## src/rtl/intersection_pkg.sv

```systemverilog
// Shared types and constants for the two-approach intersection sequencer.
// Phase codes double as the external phase status encoding.
package intersection_pkg;

    typedef enum logic [2:0] {
        IDLE  = 3'd0,
        NS_G  = 3'd1,
        NS_Y  = 3'd2,
        AR_NS = 3'd3,
        EW_G  = 3'd4,
        EW_Y  = 3'd5,
        AR_EW = 3'd6
    } phase_t;

    localparam logic [2:0] LAMP_RED = 3'b100;
    localparam logic [2:0] LAMP_YEL = 3'b010;
    localparam logic [2:0] LAMP_GRN = 3'b001;

    localparam int DEF_GREEN_T  = 70;
    localparam int DEF_YELLOW_T = 5;
    localparam int DEF_ALLRED_T = 2;
    localparam int DEF_WALK_T   = 20;
    localparam int DEF_CNT_W    = 8;

    function automatic logic [2:0] ns_lamp(input phase_t p);
        logic [2:0] l;
        l = LAMP_RED;
        if (p == NS_G) l = LAMP_GRN;
        if (p == NS_Y) l = LAMP_YEL;
        return l;
    endfunction

    function automatic logic [2:0] ew_lamp(input phase_t p);
        logic [2:0] l;
        l = LAMP_RED;
        if (p == EW_G) l = LAMP_GRN;
        if (p == EW_Y) l = LAMP_YEL;
        return l;
    endfunction

endpackage

```

## src/rtl/phase_timer.sv

```systemverilog
// Per-phase cycle counter: clears on phase entry, counts up and
// holds at the selected terminal count so a resting green stays expired.
module phase_timer #(
    parameter int CNT_W = 8
) (
    input  logic             clk,
    input  logic             rst_n,
    input  logic             clr,
    input  logic [CNT_W-1:0] tc,
    output logic             expire
);

    logic [CNT_W-1:0] cnt;

    assign expire = (cnt == tc);

    always_ff @(posedge clk or negedge rst_n) begin
        if (!rst_n) begin
            cnt <= '0;
        end else if (clr) begin
            cnt <= '0;
        end else if (!expire) begin
            cnt <= cnt + 1'b1;
        end
    end

endmodule

```

## src/rtl/intersection_sequencer.sv

```systemverilog
// Two-approach traffic phase controller with demand-latched rest in green.
// Optional pedestrian walk extension of all-red enabled by PED_WALK_EN.
module intersection_sequencer
    import intersection_pkg::*;
#(
    parameter int GREEN_T  = DEF_GREEN_T,
    parameter int YELLOW_T = DEF_YELLOW_T,
    parameter int ALLRED_T = DEF_ALLRED_T,
`ifdef PED_WALK_EN
    parameter int WALK_T   = DEF_WALK_T,
`endif
    parameter int CNT_W    = DEF_CNT_W
) (
    input  logic       clk,
    input  logic       rst_n,
    input  logic       enable,
    input  logic       ns_req,
    input  logic       ew_req,
`ifdef PED_WALK_EN
    input  logic       ped_req,
    output logic       walk,
`endif
    output logic       ns_green,
    output logic       ns_yellow,
    output logic       ns_red,
    output logic       ew_green,
    output logic       ew_yellow,
    output logic       ew_red,
    output logic [2:0] phase
);

    localparam logic [CNT_W-1:0] TC_G = CNT_W'(GREEN_T - 1);
    localparam logic [CNT_W-1:0] TC_Y = CNT_W'(YELLOW_T - 1);
    localparam logic [CNT_W-1:0] TC_A = CNT_W'(ALLRED_T - 1);
`ifdef PED_WALK_EN
    localparam logic [CNT_W-1:0] TC_W = CNT_W'(WALK_T - 1);
`endif

    phase_t           state;
    phase_t           nxt;
    logic             pend_ns;
    logic             pend_ew;
    logic             dem_ns;
    logic             dem_ew;
    logic             enter;
    logic             expire;
    logic [CNT_W-1:0] tc;
    logic [2:0]       ns_l;
    logic [2:0]       ew_l;
`ifdef PED_WALK_EN
    logic             pend_ped;
    logic             walk_q;
    logic             enter_ar;
`endif

    // A live request counts as demand immediately, not one cycle late
    assign dem_ns = pend_ns | ns_req;
    assign dem_ew = pend_ew | ew_req;
    assign enter  = (nxt != state);

    always_comb begin
        tc = '0;
        unique case (state)
            NS_G, EW_G:   tc = TC_G;
            NS_Y, EW_Y:   tc = TC_Y;
`ifdef PED_WALK_EN
            AR_NS, AR_EW: tc = walk_q ? TC_W : TC_A;
`else
            AR_NS, AR_EW: tc = TC_A;
`endif
            default:      tc = '0;
        endcase
    end

    always_comb begin
        nxt = state;
        unique case (state)
            IDLE:  if (enable) nxt = NS_G;
            NS_G:  if (!enable || (expire && dem_ew)) nxt = NS_Y;
            NS_Y:  if (expire) nxt = AR_NS;
            AR_NS: if (expire) nxt = enable ? EW_G : IDLE;
            EW_G:  if (!enable || (expire && dem_ns)) nxt = EW_Y;
            EW_Y:  if (expire) nxt = AR_EW;
            AR_EW: if (expire) nxt = enable ? NS_G : IDLE;
            default: nxt = IDLE;
        endcase
    end

    phase_timer #(
        .CNT_W (CNT_W)
    ) u_timer (
        .clk    (clk),
        .rst_n  (rst_n),
        .clr    (enter),
        .tc     (tc),
        .expire (expire)
    );

    always_ff @(posedge clk or negedge rst_n) begin
        if (!rst_n) begin
            state   <= IDLE;
            pend_ns <= 1'b0;
            pend_ew <= 1'b0;
            ns_l    <= LAMP_RED;
            ew_l    <= LAMP_RED;
        end else begin
            state <= nxt;
            ns_l  <= ns_lamp(nxt);
            ew_l  <= ew_lamp(nxt);
            // Entering the green serves the request, even one arriving now
            if (enter && nxt == NS_G) pend_ns <= 1'b0;
            else if (state != NS_G && ns_req) pend_ns <= 1'b1;
            if (enter && nxt == EW_G) pend_ew <= 1'b0;
            else if (state != EW_G && ew_req) pend_ew <= 1'b1;
        end
    end

`ifdef PED_WALK_EN
    assign enter_ar = enter && (nxt == AR_NS || nxt == AR_EW);
    assign walk     = walk_q;

    always_ff @(posedge clk or negedge rst_n) begin
        if (!rst_n) begin
            pend_ped <= 1'b0;
            walk_q   <= 1'b0;
        end else if (enter_ar) begin
            pend_ped <= 1'b0;
            walk_q   <= pend_ped | ped_req;
        end else begin
            pend_ped <= pend_ped | ped_req;
            if (enter) walk_q <= 1'b0;
        end
    end
`endif

    assign {ns_red, ns_yellow, ns_green} = ns_l;
    assign {ew_red, ew_yellow, ew_green} = ew_l;
    assign phase = state;

endmodule

```

## config.mk

```make
export PLATFORM = asap7
export DESIGN_NAME = intersection_sequencer
export DESIGN_NICKNAME = d
export VERILOG_FILES = /design/src/rtl/intersection_pkg.sv /design/src/rtl/phase_timer.sv /design/src/rtl/intersection_sequencer.sv
export SDC_FILE = /design/constraint.sdc
export NUM_CORES = 1
export LEC_CHECK = 0
export BUFFER_PORTS_ARGS = -buffer_cell BUFx4_ASAP7_75t_R
export CAP_MARGIN = 20
export CORE_MARGIN = 1.5
export CORE_UTILIZATION = 40
export CORNER = TC
export CTS_BUF_LIST = BUFx16f_ASAP7_75t_R
export DETAILED_ROUTE_END_ITERATION = 16
export PLACE_DENSITY = 0.58
export SLEW_MARGIN = 40
export SYNTH_ARGS = -nofsm -noshare
export SYNTH_HDL_FRONTEND = slang
export SYNTH_SLANG_ARGS = --single-unit
```

## constraint.sdc

```tcl
# times in ps, capacitances in fF
create_clock -name clk -period 370 [get_ports clk]
set_input_delay 18.5 -clock clk [delete_from_list [all_inputs] [get_ports clk]]
set_output_delay 18.5 -clock clk [all_outputs]
set_load 0.5 [all_outputs]
```

# After elaboration in Yosys (flattened, before gate mapping)
# Index checks and enable logic that the tools add are counted.
# word_totals
ff_bits,19
in_bits,5
# classes
addsub,1
n_eq_ne,15
mux,21
n_bitwise,2
reduce_logical,15
# ops
cell,count
3-bit 2-to-1 mux,12
3-bit one-hot mux with 7 select lines,1
7-bit one-hot mux with 3 select lines,1
8-bit 2-to-1 mux,2
3-bit equality test (second input constant),5
3-bit by 2-bit equality test with 1-bit output (second input constant),3
8-bit by 1-bit adder with 8-bit output (second input constant),1
8-bit by 7-bit equality test with 1-bit output,1
3-bit by 1-bit equality test with 1-bit output (second input constant),2
1-bit logical AND,6
2-bit OR reduction,3
1-bit 2-to-1 mux,5
2-bit nonzero test,2
3-bit zero test,1
3-bit by 1-bit inequality test with 1-bit output (second input constant),1
3-bit inequality test,1
3-bit inequality test (second input constant),1
1-bit logical OR,2
2-bit inequality test (second input constant),1
1-bit OR,2
1-bit zero test,1

# Longest topological paths before layout
# Gate-level depths: netlist of run 1.
# depth
depth_word,11
depth_mapped,10
mapped_depth_nobuf,7

# Hierarchy
# From an unflattened synthesis of run 1, not the netlist that was laid out.
# hier_totals
hier_cells,129
hier_area_um2,18.531
# by_module_without_submodules
mod,n_inst,cells_per_inst,area_each_um2,seq_area_each_um2
intersection_sequencer,1,81,10.789,4.170
phase_timer,1,48,7.742,3.033

# Least setup slack after synthesis of run 1
# Ideal clock, no wire load.
# synth_timing
kind,reg2reg
start,register state[0] (netlist: phase[0])
end,register ns_l[1]
setup_ps,21.9
arrival_ps,310.5
required_ps,348.1
slack_ps,37.7
stages_incl_launch_ff,11
path_buffers,3
synth_period_minus_slack_ps,332.3
cell_sequence,DFFASRHQNx1 BUFx6f XOR2x1 NAND3x1 AND3x2 BUFx6f AOI221x1 OR4x1 BUFx6f INVx4 AND4x2
# synth_via
elab_chain_cells,10
elab_cells_between_ends,26
# synth_rtl
element,line_no,rtl
from (decl),intersection_sequencer.sv:39,phase_t state;
from (signal assigned),intersection_sequencer.sv:107,state <= nxt;
"3-bit equality test, or another cell as far along","intersection_sequencer.sv:63, intersection_sequencer.sv:77",
2-bit OR reduction,intersection_sequencer.sv:63,unique case (state)
7-bit one-hot mux with 3 select lines,intersection_sequencer.sv:63,
8-bit by 7-bit equality test with 1-bit output,phase_timer.sv:15,assign expire = (cnt == tc);
"1-bit logical AND, on equally long branches","intersection_sequencer.sv:82, intersection_sequencer.sv:79",
"1-bit logical OR, on equally long branches","intersection_sequencer.sv:82, intersection_sequencer.sv:79",
"3-bit 2-to-1 mux, on equally long branches","intersection_sequencer.sv:82, intersection_sequencer.sv:79",
3-bit one-hot mux with 7 select lines *,intersection_sequencer.sv:77,unique case (state)
net nxt[0],intersection_sequencer.sv:40,phase_t nxt;
3-bit by 2-bit equality test with 1-bit output *,intersection_pkg.sv:29,if (p == NS_Y) l = LAMP_YEL;
3-bit 2-to-1 mux *,intersection_pkg.sv:29,
to (signal assigned),intersection_sequencer.sv:108,ns_l <= ns_lamp(nxt);
to (decl),intersection_sequencer.sv:48,logic [2:0] ns_l;
# The timed path passes the listed nets; every way through them passes the cells marked *.
# A chain may end at the register's enable or synchronous reset.

# Final worst setup path of run 1
# layout_timing
start,register state[2] (netlist: phase[2])
end,register ns_l[1]
# layout_via
elab_chain_cells,10
elab_cells_between_ends,26
# layout_rtl
element,line_no
"3-bit equality test, or another cell as far along","intersection_sequencer.sv:63, intersection_sequencer.sv:77"
2-bit OR reduction,intersection_sequencer.sv:63
7-bit one-hot mux with 3 select lines,intersection_sequencer.sv:63
8-bit by 7-bit equality test with 1-bit output,phase_timer.sv:15
"1-bit logical AND, on equally long branches","intersection_sequencer.sv:82, intersection_sequencer.sv:79"
"1-bit logical OR, on equally long branches","intersection_sequencer.sv:82, intersection_sequencer.sv:79"
"3-bit 2-to-1 mux, on equally long branches","intersection_sequencer.sv:82, intersection_sequencer.sv:79"
3-bit one-hot mux with 7 select lines *,intersection_sequencer.sv:77
3-bit by 2-bit equality test with 1-bit output *,intersection_pkg.sv:29
3-bit 2-to-1 mux *,intersection_pkg.sv:29
# Mark *: on every way between the ends. The rest lies on a longest branch, timed or not.

==> flow_metrics.env, run 1 <==
export IMPL_synth_seq_cells=19
export IMPL_clk_pin_slew_ps=11
export IMPL_crit_fanout=13
export IMPL_p_total_uw=524
export IMPL_setup_viol=0
export IMPL_max_stage_delay_ps=78
export IMPL_area_delta_synth_final_pct=24.9
export IMPL_synth_main_ff_cell="DFFASRHQNx1"
export IMPL_slew_viol_final=0
export IMPL_cts_buffers=3
export IMPL_die_height_um=9.78
export IMPL_post_dp_cell_area_um2=21.7
export IMPL_maxSlewHeadroom_pct=79.1
export IMPL_port_buffers=13
export IMPL_yosys_warnings=1
export IMPL_tightest_slew_ps=67.0
export IMPL_finalCriticalPeriod_ps=353
export IMPL_nets=175
export IMPL_critPathBufInv=1
export IMPL_rows=24
export IMPL_ios=14
export IMPL_final_cell_area_um2=23.0
export IMPL_coreArea_um2=43.7
export IMPL_syn_area_um2=18.4
export IMPL_wl_m4_um=25
export IMPL_crit_start="phase[2]"
export IMPL_vdd_ir_drop_max_uv=4820
export IMPL_power_density_mw_per_mm2=22800
export IMPL_r2r_end="ns_l[1]"
export IMPL_vias=1276
export IMPL_synth_cell_types=37
export IMPL_overflow=0
export IMPL_cpMaxStageDelayCell="DFFASRHQNx1"
export IMPL_drc=0
export IMPL_drt_m2_wl_um=133
export IMPL_clkLatencyLatePin_ps=37
export IMPL_track_usage_pct=4.30
export IMPL_cp_top_family="simple AND/OR/NAND/NOR gates"
export IMPL_synthCells=133
export IMPL_r2r_start="phase[2]"
export IMPL_crit_type="reg2reg"
export IMPL_die_w_um=9.78
export IMPL_maxCapViolations=0
export IMPL_grt_pass1_vias=1143
export IMPL_worstPathRequired_ps=389
export IMPL_dp_hpwl_um=254
export IMPL_syn_area_per_cell_um2=0.138
export IMPL_outcome="finished, final reports clean"
export IMPL_reg2reg_setup_slack_ps=17
export IMPL_ant_nets=0
export IMPL_rsz0062_at_grt="no"
export IMPL_m3_length_um=166
export IMPL_diodes=0
export IMPL_cp_data_arrival_time_ps=372
export IMPL_drt_iter0_markers=34
export IMPL_hold_viol_final=0
export IMPL_skew_ps=1.82
export IMPL_period_share_pct=95.4
export IMPL_cts_tree="built"
export IMPL_routed_wl_um=332
export IMPL_cts_htree_levels=1
export IMPL_clock_sinks=19
export IMPL_firstDrtPassIters=2
export IMPL_dieArea_um2=95.7
export IMPL_cts_root_buf="BUFx16f"
export IMPL_routedWlPerCell_um=1.53
export IMPL_fmax_mhz=2830
export IMPL_grt_first_pass_wirelength_um=547
export IMPL_p_leak_uw=0.0173
export IMPL_cp_endpoint="ns_l[1]"
export IMPL_path_cells="XOR2x1 -> NAND3x1 -> AND3x2 -> AOI221x1 -> OR4x2 -> INVx4 -> AND4x2"
export IMPL_ff2ff_path_depth=7
export IMPL_setup_tns_ps=0
export IMPL_place_congestion=0.485
export IMPL_drive_gt1_share_pct=32.5
export IMPL_worst_setup_path_end_kind="flip-flop"
export IMPL_initial_core_util_pct=42.1
export IMPL_async_flop_share_pct=100
export IMPL_cp_depth=7
export IMPL_seq_area_frac_synth_pct=39.1
export IMPL_grt_max_degree=20
export IMPL_worstSetupStartpointType="flip-flop"
export IMPL_clock_path_buffers=2
export IMPL_viasPerCell=5.88
export IMPL_hold_class="in2async"
worst min path at each step:
stage	startpoint	end	slack [ps]
floorplan	rst_n	ew_l[2]	-8
global placement	rst_n	ew_l[0]	29
detailed placement	rst_n	ew_l[0]	29
CTS	rst_n	ns_l[1]	7
global route	rst_n	ew_l[0]	7
finish	rst_n	pend_ns	7
routing by layer:
layer,GRT usage (%),share of wire (%),vias up
M7,0,0,-
M6,0,0,0
M5,1.08,2.1,0
M4,1.37,7.5,9
M3,8.54,50,58
M2,9.83,40,705
M1,-,-,504
Yosys cell counts (2+ instances only):
cell type    instances  area [um^2]
AND4x1               2        0.204
INVx1               15        0.656
XNOR2x2              2        0.321
OR3x1                7        0.612
XNOR2x1              2        0.350
OA21x2               4        0.408
AOI22x1              2        0.292
NOR2x1               5        0.437
NAND2x1             11        0.962
BUFx6f               3        0.437
OR2x2                2        0.175
OA211x2              6        0.700
AND3x1              10        0.875
AO21x1               7        0.612
BUFx2                3        0.219
DFFASRHQNx1         19         7.20
AND2x2               8        0.700
OAI21x1              6        0.700
worst reg2reg max path, stage delays in order (launching register included):
cell         delay (ps)
DFFASRHQNx1          78
XOR2x1               41
NAND3x1              25
AND3x2               51
AOI221x1             31
OR4x2                61
INVx4                16
AND4x2               34
per-stage QoR:
| stage | worst slack [ps] | cells | util [%] | hold WS (ps) |
|---|---|---|---|---|
| 4_1_cts | 6.35 | 216 | 52.2 | 6.99 |
| 6_report | 17.1 | 217 | 52.5 | 6.58 |
| 3_3_place_gp | 11.2 | 211 | 49.6 | 28.8 |
| 3_5_place_dp | 11.1 | 211 | 49.6 | 28.8 |
| 5_1_grt | 2.31 | 217 | 52.5 | 7.01 |
| 2_1_floorplan | 37.7 | 151 | - | -8.17 |
logic make-up after synthesis:
| family | synth area share, % |
|---|---|
| adders and majority gates | 0.713 |
| DFF | 39.1 |
| and+or+nand+nor | 26.2 |
| other | 0.238 |
| AOI/OAI and AO/OA | 20.1 |
| xor gates and xnor gates | 5.47 |
| buffers and inverters | 8.08 |
placed cells by master (no fill, tap or decap), drive strengths merged, types with 3 or more instances in the layout:
master	count
OAI21	6
NAND2	11
INV	17
AND4	3
AND3	11
DFFASRHQN	19
AO21	7
XNOR2	4
OA21	4
AND2	9
NOR2	5
BUF	24
TIEHI	19
OR3	7
OA211	6
area by class of cell:
| cell class | count | area, um^2 |
|---|---|---|
| clock buffer | 3 | 0.962 |
| clock inverter | 1 | 0.0875 |
| fill | 244 | 20.8 |
| inverter | 16 | 0.744 |
| multi-input combinational | 90 | 9.68 |
| sequential | 19 | 7.20 |
| tap | 48 | 1.40 |
| tie | 19 | 0.831 |
| timing repair buffer | 21 | 2.07 |
state kept, by name (all words and copies together), names as in the netlist:
| name | flops |
|---|---|
| ew_l | 3 |
| pend_ns | 1 |
| pend_ew | 1 |
| u_timer.cnt | 8 |
| phase | 3 |
| ns_l | 3 |
power breakdown:
group / leakage, uW / switching, uW / internal, uW
clock network: 0.00164 / 25.6 / 57.5
logic: 0.0126 / 179 / 164
registers: 0.00311 / 15.5 / 82.2
what timing repair did:
| action | CTS | global route |
|---|---|---|
| hold buffers | 1 | 0 |
| hold endpoints to repair | 19 | 0 |
| setup buffers | 0 | 1 |
| endpoints found under the setup margin | 0 | 2 |
| resized for setup | 0 | 1 |
Note: power is estimated with default switching activity, not from simulation.
==> inputs of run 2 (changes only) <==
Settings changed: GPL_TIMING_DRIVEN set to 0, PLACE_DENSITY 0.58 to 0.69.
Clock period 370 ps to 350 ps, I/O delays scaled along.
==> run 2 against run 1 <==
Compared with the run above:
- setup slack got worse by 10 ps
- maximum frequency up 2.8%
- final cell count grew 3.2%
- hold slack got worse by 2.2 ps
- register-to-register slack worse by 10 ps
- sequential share of layout area decreased by 1.0 points
- first-iteration DRC count increased by 29%
- cell area increased by 3.4%
- clock power increased by 2%
- flip-flop and latch count unchanged
- largest power group unchanged
==> flow_metrics.env, run 2 (synthesis gave the netlist of run 1 again) <==
export IMPL_dieArea_um2=95.7
export IMPL_worstPathRequired_ps=368
export IMPL_finalCriticalPeriod_ps=343
export IMPL_diodes=0
export IMPL_drive_gt1_share_pct=34.1
export IMPL_vdd_ir_drop_max_uv=7450
export IMPL_overflow=0
export IMPL_rsz0062_at_grt="yes"
export IMPL_fmax_mhz=2910
export IMPL_skew_ps=1.99
export IMPL_coreArea_um2=43.7
export IMPL_r2r_start="phase[0]"
export IMPL_drc=0
export IMPL_p_leak_uw=0.0183
export IMPL_cp_depth=10
export IMPL_max_stage_delay_ps=59
export IMPL_cp_data_arrival_time_ps=361
export IMPL_setup_viol=0
export IMPL_clock_sinks=19
export IMPL_power_density_mw_per_mm2=25600
export IMPL_cts_htree_levels=1
export IMPL_hold_ws_ps=4.35
export IMPL_track_usage_pct=4.38
export IMPL_area_delta_synth_final_pct=29.2
export IMPL_slew_viol_final=0
export IMPL_ant_nets=0
export IMPL_rows=24
export IMPL_worstSetupStartpointType="flip-flop"
export IMPL_drt_iter0_markers=44
export IMPL_clock_path_buffers=2
export IMPL_outcome="finished, final reports clean"
export IMPL_vias=1363
export IMPL_hold_viol_final=0
export IMPL_cts_root_buf="BUFx16f"
export IMPL_largest_register_ff_count=8
export IMPL_ios=14
export IMPL_maxCapViolations=0
export IMPL_routedWlPerCell_um=1.52
export IMPL_cp_top_family="compound AO/OA/AOI/OAI gates"
export IMPL_period_share_pct=98.1
export IMPL_crit_type="reg2reg"
export IMPL_nets=182
export IMPL_reg2reg_setup_slack_ps=7
export IMPL_routed_wl_um=341
export IMPL_initial_core_util_pct=42.1
export IMPL_critPathBufInv=3
export IMPL_port_buffers=13
export IMPL_grt_max_degree=20
export IMPL_top_register="u_timer.cnt"
export IMPL_crit_fanout=8
export IMPL_cts_tree="built"
export IMPL_cpMaxStageDelayCell="DFFASRHQNx1"
export IMPL_die_height_um=9.78
export IMPL_crit_path_frequent_cell="BUFx6f"
export IMPL_fillCellCount=211
export IMPL_die_w_um=9.78
export IMPL_cts_buffers=3
export IMPL_viasPerCell=6.08
export IMPL_dp_hpwl_um=256
export IMPL_path_cells="BUFx6f -> XOR2x1 -> AO21x1 -> AND3x4 -> BUFx6f -> OA211x2 -> AO21x1 -> AOI211x1 -> BUFx6f -> OA211x2"
export IMPL_clkLatencyLatePin_ps=37
export IMPL_firstDrtPassIters=3
export IMPL_tightest_slew_ps=65.0
export IMPL_ff2ff_path_depth=10
export IMPL_grt_first_pass_wirelength_um=559
export IMPL_register_area_um2=7.20
export IMPL_p_total_uw=608
export IMPL_clk_pin_slew_ps=10
export IMPL_r2r_end="u_timer.cnt[1]"
export IMPL_grt_pass1_vias=1207
export IMPL_maxSlewHeadroom_pct=79.7
export IMPL_multiInputGateArea_um2=9.77
export IMPL_mostFrequentLayoutCells="DFFASRHQNx1 (19), TIEHIx1 (19), INVx1 (16), BUFx4 (13), NAND2x1 (11)"
export IMPL_place_congestion=0.497
export IMPL_worst_setup_path_end_kind="flip-flop"
export IMPL_cp_endpoint="u_timer.cnt[1]"
export IMPL_crit_start="phase[0]"
export IMPL_hold_class="in2async"
## run 2: changes by cell type in the layout (fill, tap and decap cells not counted)
cell	change
AND3x2	-1
AND3x4	+1
BUFx2	+3
BUFx3	+1
BUFx6f	+3
INVx1	+1
INVx4	-1
OR4x1	+1
OR4x2	-1
## run 2: cell type report
cell class / count / share of cell area (%)
Buffer: 7 / 3.13
Clock buffer: 3 / 4.05
Clock inverter: 1 / 0.184
Inverter: 16 / 3.13
Multi-Input combinational cell: 90 / 41.1
Sequential cell: 19 / 30.3
Tap cell: 48 / 5.89
Tie cell: 19 / 3.50
Timing Repair Buffer: 21 / 8.71
## run 2: where the power goes
| group | leakage [uW] | internal, uW | switching [uW] |
|---|---|---|---|
| Combinational | 0.0137 | 218 | 201 |
| Sequential | 0.00311 | 87.0 | 17.5 |
| Clock | 0.00156 | 59.8 | 24.7 |
| Total | 0.0183 | 365 | 244 |
## run 2: per-layer routing
layer	part of all wire [%]	up-vias	wire [um]	track usage, %
M5	1.5	0	5	1.03
M6	0	0	0	0
M7	0	-	0	0
M4	10	7	35	1.62
M1	-	517	-	-
M3	50	79	171	8.42
M2	38	760	129	10.2
## run 2: how the worst min path moves through the flow
stage | startpoint | end | slack, ps | cells past startpoint
2_1_floorplan | rst_n | ew_l[2] | -9 | 0
3_3_place_gp | rst_n | ew_l[1] | 27 | 1
3_5_place_dp | rst_n | ns_l[1] | 28 | 1
4_1_cts | rst_n | ns_l[1] | 6 | 2
5_1_grt | rst_n | pend_ns | 6 | 2
6_report | rst_n | pend_ns | 4 | 2
## run 2: repair_timing
action	CTS	global route
hold endpoints to repair	19	0
setup endpoints to repair	6	2
hold buffers	1	0
setup buffers	1	6
pin swaps	0	2
gates resized for setup	0	1
## run 2: stage by stage
step           cells  instance area (um^2)  setup TNS, ps  setup WS (ps)  utilization [%]
6_report         224                  23.8              0           6.71             54.3
3_3_place_gp     212                  21.9          -6.17          -2.06             50.1
2_1_floorplan    151                  19.2              0           17.7                -
4_1_cts          218                  23.1              0           2.68             52.9
5_1_grt          224                  23.8         -0.274         -0.274             54.3
3_5_place_dp     212                  21.9          -27.8          -5.75             50.1
==> inputs of run 3 (changes only) <==
Settings changed: GPL_TIMING_DRIVEN 0 to unset.
==> run 3 against run 2 <==
Compared with the run above:
- utilization down 1.0 points
- via count rose by 1.6%
- count of clock-buffer cells in the layout is the same
- critical path depth decreased by 3
- critical endpoint is now ns_l[1]
- routed wire length increased by 0.88%
- combinational power is 9.8% lower
- largest power group unchanged
- die area unchanged
==> flow_metrics.env, run 3 (synthesis gave the netlist of run 1 again) <==
export IMPL_p_total_uw=566
export IMPL_p_leak_uw=0.0178
export IMPL_firstDrtPassIters=2
export IMPL_wl_m4_um=38
export IMPL_dp_hpwl_um=257
export IMPL_diodes=0
export IMPL_clock_sinks=19
export IMPL_ant_nets=0
export IMPL_largest_register_ff_count=8
export IMPL_dpl_cell_count=215
export IMPL_ios=14
export IMPL_cts_htree_levels=1
export IMPL_top_register="u_timer.cnt"
export IMPL_cp_data_arrival_time_ps=362
export IMPL_clock_path_buffers=2
export IMPL_m3_length_um=169
export IMPL_drc=0
export IMPL_port_buffers=13
export IMPL_finalCriticalPeriod_ps=344
export IMPL_drive_gt1_share_pct=34.5
export IMPL_cts_root_buf="BUFx16f"
export IMPL_period_share_pct=98.4
export IMPL_routed_wl_um=344
export IMPL_crit_fanout=13
export IMPL_cts_buffers=3
export IMPL_hold_class="in2async"
export IMPL_worstPathRequired_ps=368
export IMPL_mostFrequentLayoutCells="DFFASRHQNx1 (19), TIEHIx1 (19), INVx1 (15), BUFx4 (13), BUFx3 (12)"
export IMPL_vias=1385
export IMPL_clk_pin_slew_ps=10
export IMPL_instances_no_fill=222
export IMPL_crit_type="reg2reg"
export IMPL_vdd_ir_drop_max_uv=5770
export IMPL_rsz0062_at_grt="no"
export IMPL_power_density_mw_per_mm2=24200
export IMPL_drt_m2_wl_um=128
export IMPL_area_delta_synth_final_pct=26.8
export IMPL_multiInputGateArea_um2=9.68
export IMPL_rows=24
export IMPL_outcome="finished, final reports clean"
export IMPL_place_congestion=0.521
export IMPL_nets=180
export IMPL_grt_first_pass_wirelength_um=562
export IMPL_routedWlPerCell_um=1.55
export IMPL_slew_viol_final=0
export IMPL_initial_core_util_pct=42.1
export IMPL_cts_tree="built"
export IMPL_grt_max_degree=20
export IMPL_die_w_um=9.78
export IMPL_fillCellCount=224
export IMPL_track_usage_pct=4.47
export IMPL_hold_viol_final=0
export IMPL_worst_setup_path_end_kind="flip-flop"
export IMPL_worstSetupStartpointType="flip-flop"
export IMPL_setup_viol=0
export IMPL_dp_slack_ps=-2.80
export IMPL_clkLatencyLatePin_ps=37
export IMPL_maxCapViolations=0
export IMPL_coreArea_um2=43.7
export IMPL_viasPerCell=6.24
export IMPL_skew_ps=1.67
export IMPL_drt_iter0_markers=50
export IMPL_tightest_slew_ps=52.4
export IMPL_maxSlewHeadroom_pct=83.6
export IMPL_register_area_um2=7.20
export IMPL_fmax_mhz=2900
export IMPL_overflow=0
export IMPL_die_height_um=9.78
export IMPL_grt_pass1_vias=1221
export IMPL_dieArea_um2=95.7
export IMPL_layout_setup_ws_ps=5.60
-- run 3: critical path, stage by stage, from the launching register on --
cell	delay (ps)
DFFASRHQNx1	74
XOR2x1	39
NAND3x1	24
AND3x2	51
AOI221x1	30
OR4x2	58
INVx4	13
AND4x2	34
-- run 3: metrics by stage --
stage / utilization (%) / area, um^2 / hold slack [ps] / TNS, ps
3_3_place_gp: 50.4 / 22.0 / 27.5 / 0
6_report: 53.3 / 23.3 / 5.56 / 0
4_1_cts: 53.3 / 23.3 / 4.95 / 0
2_1_floorplan: - / 19.2 / -9.17 / 0
5_1_grt: 53.3 / 23.3 / 4.93 / 0
3_5_place_dp: 50.4 / 22.0 / 27.3 / -2.80
-- run 3: layout make-up --
type | instances | area share [%]
inverter | 16 | 3.19
timing repair buffer | 26 | 10.5
multi-input combinational | 90 | 41.5
tap | 48 | 6.00
clock inverter | 1 | 0.250
clock buffer | 3 | 4.13
sequential | 19 | 30.9
tie | 19 | 3.56
-- run 3: what timing repair did --
item                                   4_1_cts  5_1_grt
hold buffers                                 1        0
endpoints found under the hold margin       19        0
gates resized for setup                      0        1
setup buffers                                2        0
setup endpoints to repair                    1        2
cloned                                       0        0
-- run 3: metal layers --
layer  part of all wire, %  GRT usage (%)
M2                      37           10.0
M3                      49           8.61
M4                      11           2.04
M5                     2.0           1.12
M6                       0              0
M7                       0              0
-- run 3: path summary, 6_finish.rpt --
| path | startpoint | endpoint | slack (ps) | depth (start not counted) |
|---|---|---|---|---|
| max reg2reg | phase[2] | ns_l[1] | 6 | 7 |
| min in group clk | ns_req | pend_ns | 10 | 3 |
| max | phase[2] | ns_l[1] | 6 | 7 |
| max in group asynchronous | rst_n | ew_l[2] | 313 | 2 |
| min | rst_n | ew_l[1] | 6 | 2 |
| min reg2reg | pend_ns | pend_ns | 62 | 1 |
-- run 3: power breakdown --
group	total (uW)	leakage, uW	internal, uW	switching (uW)
Clock	86.0	0.00159	60.0	26.0
Sequential	101	0.00311	86.9	14.2
Combinational	378	0.0131	184	195
Total	566	0.0178	331	235
